<file path="src/rtl/piso_tx_pkg.sv">
// rtl/piso_tx_pkg.sv - shared types, defaults and parity helper for piso_tx_arbiter
package piso_tx_pkg;

    localparam int NREQ_DEF  = 4;
    localparam int WIDTH_DEF = 4;

    typedef enum logic [1:0] {
        ST_IDLE   = 2'd0,
        ST_SHIFT  = 2'd1,
        ST_PARITY = 2'd2
    } state_t;

    // Even parity bit: makes the total count of ones (word + bit) even.
    function automatic logic even_parity(input logic [63:0] word);
        return ^word;
    endfunction

endpackage

</file>
<file path="src/rtl/piso_rr_arbiter.sv">
// rtl/piso_rr_arbiter.sv - combinational round-robin pick starting after the last winner
module piso_rr_arbiter #(
    parameter int NREQ  = 4,
    parameter int IDX_W = $clog2(NREQ)
) (
    input  logic [NREQ-1:0]  req,
    input  logic [IDX_W-1:0] last,
    output logic             gnt_valid,
    output logic [IDX_W-1:0] gnt_idx
);

    logic [IDX_W-1:0] idx;

    // Walk from the farthest candidate back to last+1 so the nearest active request wins.
    always_comb begin
        gnt_valid = 1'b0;
        gnt_idx   = '0;
        idx       = '0;
        for (int i = NREQ; i >= 1; i--) begin
            idx = IDX_W'((int'(last) + i) % NREQ);
            if (req[idx]) begin
                gnt_valid = 1'b1;
                gnt_idx   = idx;
            end
        end
    end

endmodule

</file>
<file path="src/rtl/piso_tx_arbiter.sv">
// rtl/piso_tx_arbiter.sv - round-robin shared PISO shifter; PISO_TX_PARITY_EN appends an even-parity bit
module piso_tx_arbiter
    import piso_tx_pkg::*;
#(
    parameter int NREQ  = NREQ_DEF,
    parameter int WIDTH = WIDTH_DEF
) (
    input  logic                     clk,
    input  logic                     rst,
    input  logic [NREQ-1:0]          req,
    input  logic [NREQ*WIDTH-1:0]    data,
    input  logic                     shift_en,
    output logic [NREQ-1:0]          ack,
    output logic [$clog2(NREQ)-1:0]  grant_id,
    output logic                     serial_out,
    output logic                     frame_valid,
    output logic                     busy
);

    localparam int IDX_W = $clog2(NREQ);
    localparam int CNT_W = $clog2(WIDTH);
    localparam logic [CNT_W-1:0] LAST_BIT = CNT_W'(WIDTH - 1);
    localparam logic [IDX_W-1:0] LAST_RST = IDX_W'(NREQ - 1);

    state_t             state_q, state_d;
    logic [WIDTH-1:0]   shift_q, shift_d;
    logic [CNT_W-1:0]   bitcnt_q, bitcnt_d;
    logic [IDX_W-1:0]   last_q, last_d;
    logic [IDX_W-1:0]   grant_q, grant_d;
    logic [NREQ-1:0]    ack_q, ack_d;
`ifdef PISO_TX_PARITY_EN
    logic               parity_q, parity_d;
`endif

    logic               gnt_valid;
    logic [IDX_W-1:0]   gnt_idx;
    logic [WIDTH-1:0]   words [NREQ];

    for (genvar g = 0; g < NREQ; g++) begin : g_words
        assign words[g] = data[g*WIDTH +: WIDTH];
    end

    piso_rr_arbiter #(
        .NREQ  (NREQ),
        .IDX_W (IDX_W)
    ) u_arb (
        .req       (req),
        .last      (last_q),
        .gnt_valid (gnt_valid),
        .gnt_idx   (gnt_idx)
    );

    // State register; reset returns to IDLE and drops any frame in flight.
    always_ff @(posedge clk) begin
        if (rst) state_q <= ST_IDLE;
        else     state_q <= state_d;
    end

    // Next state and datapath: capture in IDLE, shift on shift_en, exit after the last bit.
    always_comb begin
        state_d  = state_q;
        shift_d  = shift_q;
        bitcnt_d = bitcnt_q;
        last_d   = last_q;
        grant_d  = grant_q;
        ack_d    = '0;
`ifdef PISO_TX_PARITY_EN
        parity_d = parity_q;
`endif
        case (state_q)
            ST_IDLE: begin
                if (gnt_valid) begin
                    shift_d        = words[gnt_idx];
                    bitcnt_d       = '0;
                    last_d         = gnt_idx;
                    grant_d        = gnt_idx;
                    ack_d[gnt_idx] = 1'b1;
`ifdef PISO_TX_PARITY_EN
                    parity_d       = even_parity(64'(words[gnt_idx]));
`endif
                    state_d        = ST_SHIFT;
                end
            end
            ST_SHIFT: begin
                if (shift_en) begin
                    shift_d  = {1'b0, shift_q[WIDTH-1:1]};
                    bitcnt_d = bitcnt_q + CNT_W'(1);
                    if (bitcnt_q == LAST_BIT) begin
`ifdef PISO_TX_PARITY_EN
                        state_d = ST_PARITY;
`else
                        state_d = ST_IDLE;
`endif
                    end
                end
            end
`ifdef PISO_TX_PARITY_EN
            ST_PARITY: begin
                if (shift_en) state_d = ST_IDLE;
            end
`endif
            default: state_d = ST_IDLE;
        endcase
    end

    // Datapath registers; the pointer resets so requester 0 wins the first tie.
    always_ff @(posedge clk) begin
        if (rst) begin
            shift_q  <= '0;
            bitcnt_q <= '0;
            last_q   <= LAST_RST;
            grant_q  <= '0;
            ack_q    <= '0;
`ifdef PISO_TX_PARITY_EN
            parity_q <= 1'b0;
`endif
        end else begin
            shift_q  <= shift_d;
            bitcnt_q <= bitcnt_d;
            last_q   <= last_d;
            grant_q  <= grant_d;
            ack_q    <= ack_d;
`ifdef PISO_TX_PARITY_EN
            parity_q <= parity_d;
`endif
        end
    end

    // Line driver: data bit while shifting, parity bit in PARITY, zero when idle.
    always_comb begin
        serial_out = 1'b0;
        case (state_q)
            ST_SHIFT:  serial_out = shift_q[0];
`ifdef PISO_TX_PARITY_EN
            ST_PARITY: serial_out = parity_q;
`endif
            default:   serial_out = 1'b0;
        endcase
    end

    assign frame_valid = (state_q != ST_IDLE);
    assign busy        = (state_q != ST_IDLE);
    assign ack         = ack_q;
    assign grant_id    = grant_q;

endmodule

</file>
<file path="config.mk">
export PLATFORM = ihp-sg13g2
export DESIGN_NAME = piso_tx_arbiter
export DESIGN_NICKNAME = d
export VERILOG_FILES = /design/src/rtl/piso_tx_pkg.sv /design/src/rtl/piso_rr_arbiter.sv /design/src/rtl/piso_tx_arbiter.sv
export SDC_FILE = /design/constraint.sdc
export NUM_CORES = 1
export LEC_CHECK = 0
export BUFFER_PORTS_ARGS = -buffer_cell sg13g2_buf_2
export CAP_MARGIN = 10
export CELL_PAD_IN_SITES_DETAIL_PLACEMENT = 0
export CELL_PAD_IN_SITES_GLOBAL_PLACEMENT = 1
export CORE_AREA = 18 18 81 84
export DETAILED_ROUTE_END_ITERATION = 8
export DIE_AREA = 0 0 99 102
export GPL_ROUTABILITY_DRIVEN = 0
export GPL_TIMING_DRIVEN = 0
export PLACE_DENSITY_LB_ADDON = 0.1
export SETUP_SLACK_MARGIN = 0.3
export SYNTH_ARGS = -nofsm -noshare
export SYNTH_HDL_FRONTEND = slang
export SYNTH_SLANG_ARGS = --single-unit
</file>
<file path="constraint.sdc">
create_clock -name clk -period 2.55 [get_ports clk]
set_input_delay 0.3825 -clock clk [delete_from_list [all_inputs] [get_ports clk]]
set_output_delay 0.3825 -clock clk [all_outputs]
set_load 0.005 [all_outputs]
</file>
==> impl_metrics.tcl, run 1 <==
set metrics [dict create \
    core_sq_um 4010 \
    drv_cap 0 \
    die-area_sq_um 10100 \
    clockBufferDepth 2 \
    grt_pass1_wl_um 5280 \
    whs_path_depth 2 \
    setup_viol 0 \
    via_per_inst 5.09 \
    wirelength_um 3370 \
    grt_use_total 0.0507 \
    status "finished clean" \
    cp_max_fo 8 \
    drv_fanout 0 \
    clkTransAtPathRegs_ns 0.05 \
    cts-resized-gates 0 \
    maxSlewViolCount 0 \
    synth_seq_cells 15 \
    layout-drive-gt1-share 0.295 \
    first_pass_iters 4 \
    numCtsBuffers 5 \
    synth_cell_types 30 \
    nets 173 \
    fin_crit_sh 0.544 \
    setup-tns-final_ns 0 \
    cts_hold_buf 0 \
    crit_required_ns 2.61 \
    crit_path_start_kind "primary input" \
    overflow 0 \
    die_h_um 102 \
    taps 0 \
    r2r_cells 8 \
    finalHoldViolCount 0 \
    arrival_ns 1.45 \
    hold_class "reg2reg" \
    ioPinCount 32 \
    drtIter0Drc 57 \
    tightestPinTransition_ns 0.228 \
    reg2reg_from "last_q[1]" \
    yosysWarnings 1 \
    grt_pass1_vias 791 \
    fmax_mhz 720 \
    start_util 0.400 \
    syn-cell-area_sq_um 1610 \
    vias 759 \
    drc 0 \
    antenna_found_initial 0 \
    ir_drop_v 0.00206 \
    clk_latency_ns 0.19 \
    cts-root-buf "buf_2" \
    period_needed_ns 1.39 \
    syn_inst 96 \
    ant_nets 0 \
    grt_max_degree 9 \
    die_w_um 99 \
    path_class "in2reg" \
    layout-area-overhead-vs-synth_pct 27.8 \
    dp_hpwl_um 2750 \
    whs_ns 0.309 \
    row_count 17 \
    crit_start "req[3]" \
    cts_setup_buffers 0 \
    cp-end-kind "flop" \
    clock_sinks 15 \
    clock_skew_ns 0.00705 \
    antennaDiodeCount 0 \
    syn_avg_cell_area_sq_um 16.7 \
    cts-htree-levels 2 \
    slew_headroom 0.909 \
    hp-start "grant_id[1]" \
    leakagePower_nw 132 \
    wire_per_inst_um 22.6 \
    cts_tree "done" \
    portBuffers 30 \
    synth.yosys.seq_area_share 0.458 \
    power_density_nw_per_um2 257 \
    rsz0062_at_grt "false" \
]
==> synth_stat cells, drive strengths merged <==
cell type  count  share of area
nand3          4          0.023
xor2           1         0.0090
nor2           8          0.036
a21oi          9          0.054
nand4          1         0.0068
nand3b         1         0.0079
o21ai          7          0.040
a221oi         1         0.0090
inv            5          0.017
and2           5          0.028
nand2b         3          0.017
nand2          6          0.027
a21o           1         0.0079
nor2b          5          0.031
dfrbpq        15           0.46
a22oi          2          0.014
mux4           3          0.071
tiehi          1         0.0045
and3           1         0.0079
or2            2          0.012
mux2           4          0.049
buf            6          0.038
nor3           5          0.033
==> metal layers <==
layer / track usage / share of wire / wire length [um] / vias to the layer above
Metal3: 0.0747 / 0.42 / 1410 / 6
Metal5: 0 / 0 / 0 / -
Metal2: 0.134 / 0.58 / 1940 / 314
Metal4: 0 / 0.0048 / 16 / 0
Metal1: - / - / - / 439
==> sequential cells by signal, indices dropped and copies added, names as in the netlist <==
name and count:
shift_q 4, grant_id 2, last_q 2, bitcnt_q 2
ack 4, state_q 1
==> layout by cell type, fill, tap and decap left out, types with 4 or more instances in the layout <==
cell / synthesis / layout
nor2_1: 8 / 8
o21ai_1: 7 / 7
nor3_1: 4 / 4
nand2_1: 6 / 6
inv_1: 5 / 6
tiehi: 1 / 15
nor2b_1: 4 / 4
dfrbpq_1: 15 / 15
buf_2: 1 / 36
and2_1: 5 / 5
buf_1: 4 / 7
a21oi_1: 8 / 8
nand3_1: 4 / 4
==> cell type report <==
class	count	area (sq um)
tie	15	109
fill	240	1960
multi-input combinational	69	775
inverter	5	27.2
clock buffer	5	45.4
sequential	15	735
buffer	6	61.7
clock inverter	1	5.44
timing repair buffer	33	294
==> worst max-delay path, cell delays in order <==
cell,delay [ns]
buf_2,0.07
nor2b_2,0.13
a21oi_2,0.04
o21ai_1,0.13
buf_8,0.11
buf_1,0.21
mux4_1,0.28
inv_1,0.04
a221oi_1,0.06
==> metrics by stage <==
step           power [mW]  setup slack, ns  area [sq um]  instances  utilization
2_1_floorplan       0.404             1.34          1710        110            -
3_3_place_gp        0.432             1.15          1980        140        0.494
3_5_place_dp        0.436            0.960          2000        143        0.499
4_1_cts             0.530             1.16          2050        149        0.512
5_1_grt             0.554             1.09          2050        149        0.512
6_report            0.527             1.16          2050        149        0.512
==> report_power, final <==
group          switching, mW  internal (mW)
Clock                 0.0560         0.0399
Sequential           0.00656          0.334
Combinational         0.0400         0.0507
Total                  0.103          0.425
==> path summary, 6_finish.rpt <==
path,endpoint,slack (ns)
setup / recovery,shift_q[2],1.16
hold / removal,grant_id[1],0.31
setup reg to reg,shift_q[2],1.18
hold reg to reg,grant_id[1],0.31
==> cell families (layout without fill, tap and decap cells) <==
| logic type | after synthesis | in the layout | share of synthesized area |
|---|---|---|---|
| AOI/OAI and AO/OA | 20 | 20 | 0.124 |
| and+or+nand+nor | 41 | 41 | 0.229 |
| xor gates and xnor gates | 1 | 1 | 0.00904 |
| muxes | 7 | 7 | 0.120 |
| DFF | 15 | 15 | 0.458 |
| other | 1 | 15 | 0.00452 |
| buffers and inverters | 11 | 50 | 0.0554 |
Power figures use the tool's default switching activity.
==> run 2: changes to the inputs <==
CORE_AREA = unset   (was 18 18 81 84)
CORE_UTILIZATION = 39   (was unset)
DIE_AREA = unset   (was 0 0 99 102)
clock period = 1.4 ns   (was 2.55 ns; I/O delays follow)
==> run 2 against run 1 <==
Against the previous run:
- power rose by 87%
- final cell count rose by 3.4%
- clock power rose by 78%
- critical path depth did not move
- global-route usage rose by 0.23 points
- setup slack got worse by 0.95 ns
- sequential power rose by 82%
- die area fell by 2.6%
- core utilization rose by 4.7 points
- sequential cell count did not move
- critical path type is now reg2reg
- largest cell class unchanged
==> impl_metrics.tcl, run 2 (synthesis results as in run 1) <==
set metrics [dict create \
    status "finished clean" \
    finish.utilization 0.558 \
    via_per_inst 5.05 \
    overflow 0 \
    numCtsBuffers 5 \
    drtIter0Drc 31 \
    drc 0 \
    clock_skew_ns 0.00466 \
    setup_viol 0 \
    wl_metal2_um 2010 \
    clk_latency_ns 0.19 \
    dp_hpwl_um 2750 \
    ant_nets 0 \
    start_util 0.416 \
    hold_class "in2reg" \
    drv_cap 0 \
    wl_metal3_um 1420 \
    cts_tree "done" \
    cts-htree-levels 2 \
    die_h_um 99.2 \
    path_class "reg2reg" \
    period_needed_ns 1.19 \
    die_w_um 99.2 \
    cts-root-buf "buf_2" \
    grt_use_total 0.0530 \
    portBuffers 30 \
    core_sq_um 3860 \
    nets 178 \
    fin_crit_sh 0.850 \
    drv_fanout 0 \
    slew_headroom 0.908 \
    power_density_nw_per_um2 457 \
    crit_path_start_kind "flop" \
    grt_pass1_vias 826 \
    layout-drive-gt1-share 0.331 \
    mostFrequentLayoutCells "buf_2, tiehi, dfrbpq_1, buf_1" \
    antennaDiodeCount 0 \
    arrival_ns 1.26 \
    leakagePower_nw 118 \
    antenna_found_initial 0 \
    grt_max_degree 9 \
    layout-area-overhead-vs-synth_pct 34.2 \
    clkTransAtPathRegs_ns 0.05 \
    clockBufferDepth 2 \
    vias 778 \
    row_count 16 \
    fillers 226 \
    cp_max_fo 4 \
    grt_pass1_wl_um 5270 \
    tightestPinTransition_ns 0.232 \
    wl_metal4_um 20 \
    first_pass_iters 4 \
    finalHoldViolCount 0 \
    rsz0062_at_grt "true" \
    clock_sinks 15 \
    ir_drop_v 0.00366 \
    wire_per_inst_um 22.4 \
    layout.cells.most_common "buf_2" \
    die-area_sq_um 9830 \
    taps 0 \
    cts_hold_buf 0 \
    maxSlewViolCount 0 \
    ioPinCount 32 \
    crit_required_ns 1.47 \
    fmax_mhz 841 \
    cp-end-kind "flop" \
    wirelength_um 3450 \
    setup-tns-final_ns 0 \
]
[run 2: timing repair]
| item | in CTS | in global routing |
|---|---|---|
| pin swaps | 3 | 1 |
| resized for setup | 5 | 4 |
| setup buffers | 5 | 0 |
| endpoints found under the setup margin | 6 | 7 |
[run 2: routing by layer]
metal / global-route usage / share of wire / vias to the layer above
Metal5: 0 / 0 / -
Metal4: 0 / 0.0058 / 0
Metal3: 0.0782 / 0.41 / 4
Metal2: 0.142 / 0.58 / 328
Metal1: - / - / 446
[run 2: area by class of cell]
| cell class | instances | area (sq um) | share of cell area |
|---|---|---|---|
| plain buffers | 6 | 61.7 | 0.0286 |
| tie cells | 15 | 109 | 0.0505 |
| inverters | 5 | 27.2 | 0.0126 |
| repair buffers | 38 | 377 | 0.175 |
| clock inverters | 1 | 5.44 | 0.00253 |
| multi-input cells | 69 | 793 | 0.368 |
| flip-flops and latches | 15 | 737 | 0.342 |
| clock buffers | 5 | 45.4 | 0.0210 |
[run 2: critical path, cell delays in order, from the launching register on]
cell and delay, ns:
dfrbpq_2 0.20, mux2_2 0.17, a22oi_1 0.08, o21ai_1 0.09
buf_8 0.10, buf_16 0.07, buf_1 0.07, mux4_1 0.20
nor2b_1 0.04, nor2_1 0.05
[run 2: metrics by stage]
| stage | std cells | power [mW] | area (sq um) | worst slack, ns | hold WS, ns |
|---|---|---|---|---|---|
| 2_1_floorplan | 110 | 0.736 | 1710 | 0.305 | 0.285 |
| 3_3_place_gp | 140 | 0.788 | 1980 | 0.179 | 0.298 |
| 3_5_place_dp | 143 | 0.795 | 2000 | -0.0592 | 0.304 |
| 4_1_cts | 154 | 0.986 | 2140 | 0.191 | 0.158 |
| 5_1_grt | 154 | 1.03 | 2160 | 0.142 | 0.141 |
| 6_report | 154 | 0.986 | 2160 | 0.211 | 0.158 |
[run 2: path summary, 6_finish.rpt]
check        slack (ns)           to  cells past startpoint         from
max reg2reg        0.21   shift_q[0]                      9    last_q[1]
min                0.16  grant_id[1]                      2          rst
min reg2reg        0.31  grant_id[1]                      2  grant_id[1]
max                0.21   shift_q[0]                      9    last_q[1]
[run 2: where the power goes]
part           switching, mW  total (mW)  internal [mW]
Clock                 0.0982       0.171         0.0726
Combinational         0.0809       0.193          0.112
Sequential            0.0120       0.622          0.610
Total                  0.191       0.986          0.795
==> run 3: changes to the inputs <==
ABC_AREA = 1   (was unset)
clock period = 1.2 ns   (was 1.4 ns; I/O delays follow)
==> run 3 against run 2 <==
Against the previous run:
- first-iteration DRC count rose by 120%
- combinational power rose to 5.7 times the previous value
- setup slack got worse by 0.39 ns
- maximum frequency fell by 14%
- the run now ends with negative setup slack unresolved
- clock skew rose by 0.0079 ns
- design area rose by 29%
- synthesized cell count rose by 56%
- clock power rose by 30%
- hold slack improved by 0.025 ns
- non-clock buffer count rose by 14
- largest power group is now combinational cells
- critical path depth rose by 6
==> impl_metrics.tcl, run 3 <==
set metrics [dict create \
    via_per_inst 4.64 \
    first_pass_iters 3 \
    crit_family "simple AND/OR/NAND/NOR gates" \
    die_w_um 105 \
    nets 250 \
    cp-end-kind "flop" \
    cpPeakStageDelay_ns 0.21 \
    ant_nets 0 \
    power_mw 2.20 \
    vias 1058 \
    synth_ff_type "dfrbpq_1" \
    setup_viol 13 \
    ioPinCount 32 \
    synth_cell_types 21 \
    worst_slack_ns -0.175 \
    drc 0 \
    crit_required_ns 1.27 \
    clk_latency_ns 0.18 \
    drv_fanout 0 \
    cp_max_fo 8 \
    wl_metal2_um 2500 \
    r2r_setup_slack_ns -0.18 \
    layout-area-overhead-vs-synth_pct 46.0 \
    syn-cell-area_sq_um 1900 \
    hold_class "in2reg" \
    fin_crit_sh 1.15 \
    yosysWarnings 1 \
    row_count 18 \
    rsz0062_at_grt "true" \
    leakagePower_nw 136 \
    layout.cells.most_common "buf_2" \
    tightestPinTransition_ns 0.157 \
    synthTopCellsByCount "nand2_1, dfrbpq_1, inv_1, nor2_1, nor2b_1" \
    wl_metal3_um 1700 \
    r2r_cells 15 \
    dpl_worst_slack_ns -0.492 \
    wirelength_um 4220 \
    clock_skew_ns 0.0126 \
    mostFrequentLayoutCells "buf_2, nand2_2, nand2_1, buf_1, tiehi" \
    cp_cell_sequence "buf_16 -> buf_16 -> inv_8 -> nand2_2 -> nand2_2 -> nand2b_1 -> nor2b_2 -> nor2_2 -> nand2b_2 -> nor2_2 -> nand2_1 -> nor2b_2 -> nand2_2 -> nand2_2 -> nand2_2" \
    clkTransAtPathRegs_ns 0.06 \
    syn_inst 150 \
    crit_slowest_cell "dfrbpq_2" \
    start_util 0.404 \
    period_needed_ns 1.38 \
    ir_drop_v 0.0126 \
    drtIter0Drc 69 \
    path_common_cell "nand2_2" \
    whs_path_depth 2 \
    layout-drive-gt1-share 0.417 \
    synth_top_area_cell "dfrbpq_1" \
    finalHoldViolCount 0 \
    grt_pass1_vias 1168 \
    maxSlewViolCount 0 \
    cts-htree-levels 2 \
    fmax_mhz 727 \
    hold_end "grant_id[0]" \
    grt_pass1_wl_um 6950 \
    grt_use_total 0.0593 \
    antenna_found_initial 0 \
    core_sq_um 4700 \
    syn_avg_cell_area_sq_um 12.7 \
    yosys-top-cells-area "dfrbpq_1, nand2_1, nand2_2" \
    slew_headroom 0.937 \
    hp-start "rst" \
    final_cells 228 \
    cts_tree "done" \
    r2r-end "shift_q[1]" \
    dp_hpwl_um 3030 \
    arrival_ns 1.45 \
    grt_max_degree 9 \
    status "finished with violations" \
    path_class "reg2reg" \
    synth_seq_cells 15 \
    setup-tns-final_ns -1.28 \
    path_buf_inv 3 \
    overflow 0 \
    numCtsBuffers 5 \
    clock_sinks 15 \
    synth_most_common_cell "nand2_1" \
    dp.cells 197 \
    netlist.area_leader.share 0.387 \
    drv_cap 0 \
    power_density_nw_per_um2 793 \
    die-area_sq_um 11000 \
    finish.utilization 0.589 \
    wl_metal4_um 9 \
    reg2reg_from "last_q[0]" \
    wire_per_inst_um 18.5 \
    violations "negative setup slack" \
    clockBufferDepth 2 \
    synth.yosys.seq_area_share 0.387 \
    taps 0 \
    antennaDiodeCount 0 \
    die_h_um 105 \
    cts-root-buf "buf_2" \
    crit_path_start_kind "flop" \
    portBuffers 31 \
]
run 3: cell types whose count changed in the layout (fill, tap and decap cells not counted), sizes merged, moves of 3 or more:
cell   change
nor3       -4
mux2       -4
mux4       -3
and2       -5
nor2b      +8
inv       +12
nand2     +47
o21ai      -3
nor2      +10
buf       +16
nand3      +7
run 3: worst reg2reg max path, stage by stage, from the launching register on:
cell	delay [ns]
dfrbpq_2	0.21
buf_16	0.08
buf_16	0.07
inv_8	0.03
nand2_2	0.03
nand2_2	0.05
nand2b_1	0.06
nor2b_2	0.12
nor2_2	0.03
nand2b_2	0.17
nor2_2	0.14
nand2_1	0.07
nor2b_2	0.09
nand2_2	0.03
nand2_2	0.04
nand2_2	0.03
run 3: logic make-up after synthesis:
family	synth area share
other	0.00382
AND/OR/NAND/NOR	0.441
XOR/XNOR	0.0153
flip-flops	0.387
buffers and inverters	0.0860
AO/OA/AOI/OAI	0.0669
run 3: timing repair:
| item | CTS | global route |
|---|---|---|
| setup buffers | 20 | 3 |
| hold buffers | 0 | 0 |
| pin swaps | 6 | 2 |
| gates resized for setup | 25 | 13 |
| endpoints found under the setup margin | 15 | 15 |
run 3: layout make-up:
class	count	area, sq um
Multi-Input combinational cell	115	1090
Buffer	2	52.6
Timing Repair Buffer	56	608
Fill cell	285	1930
Tie cell	15	109
Clock inverter	1	5.44
Sequential cell	15	737
Clock buffer	7	59.9
Inverter	17	114
run 3: stage by stage:
step | instance area (sq um) | hold WS (ns)
after global placement | 2290 | 0.285
final | 2770 | 0.182
after CTS | 2710 | 0.163
after detailed placement | 2310 | 0.288
after global routing | 2770 | 0.179
after floorplan | 2010 | 0.233
run 3: how the worst max path moves through the flow:
stage | from | end | slack, ns | depth (start not counted)
after floorplan | last_q[0] | shift_q[2] | 0.05 | 16
after global placement | last_q[0] | shift_q[2] | -0.09 | 14
after detailed placement | last_q[0] | shift_q[2] | -0.49 | 15
after CTS | last_q[0] | shift_q[0] | -0.15 | 16
after global routing | last_q[0] | shift_q[0] | -0.30 | 16
final | last_q[0] | shift_q[1] | -0.18 | 15
run 3: where the power goes:
group          internal (mW)  switching, mW  total [mW]
sequential             0.828         0.0460       0.874
clock                  0.103          0.118       0.222
combinational          0.533          0.568        1.10
run 3: routing by layer:
layer,vias to the layer above,part of all wire,track usage
Metal1,615,-,-
Metal2,439,0.59,0.159
Metal4,0,0.0021,0
Metal3,4,0.40,0.0872
Metal5,-,0,0
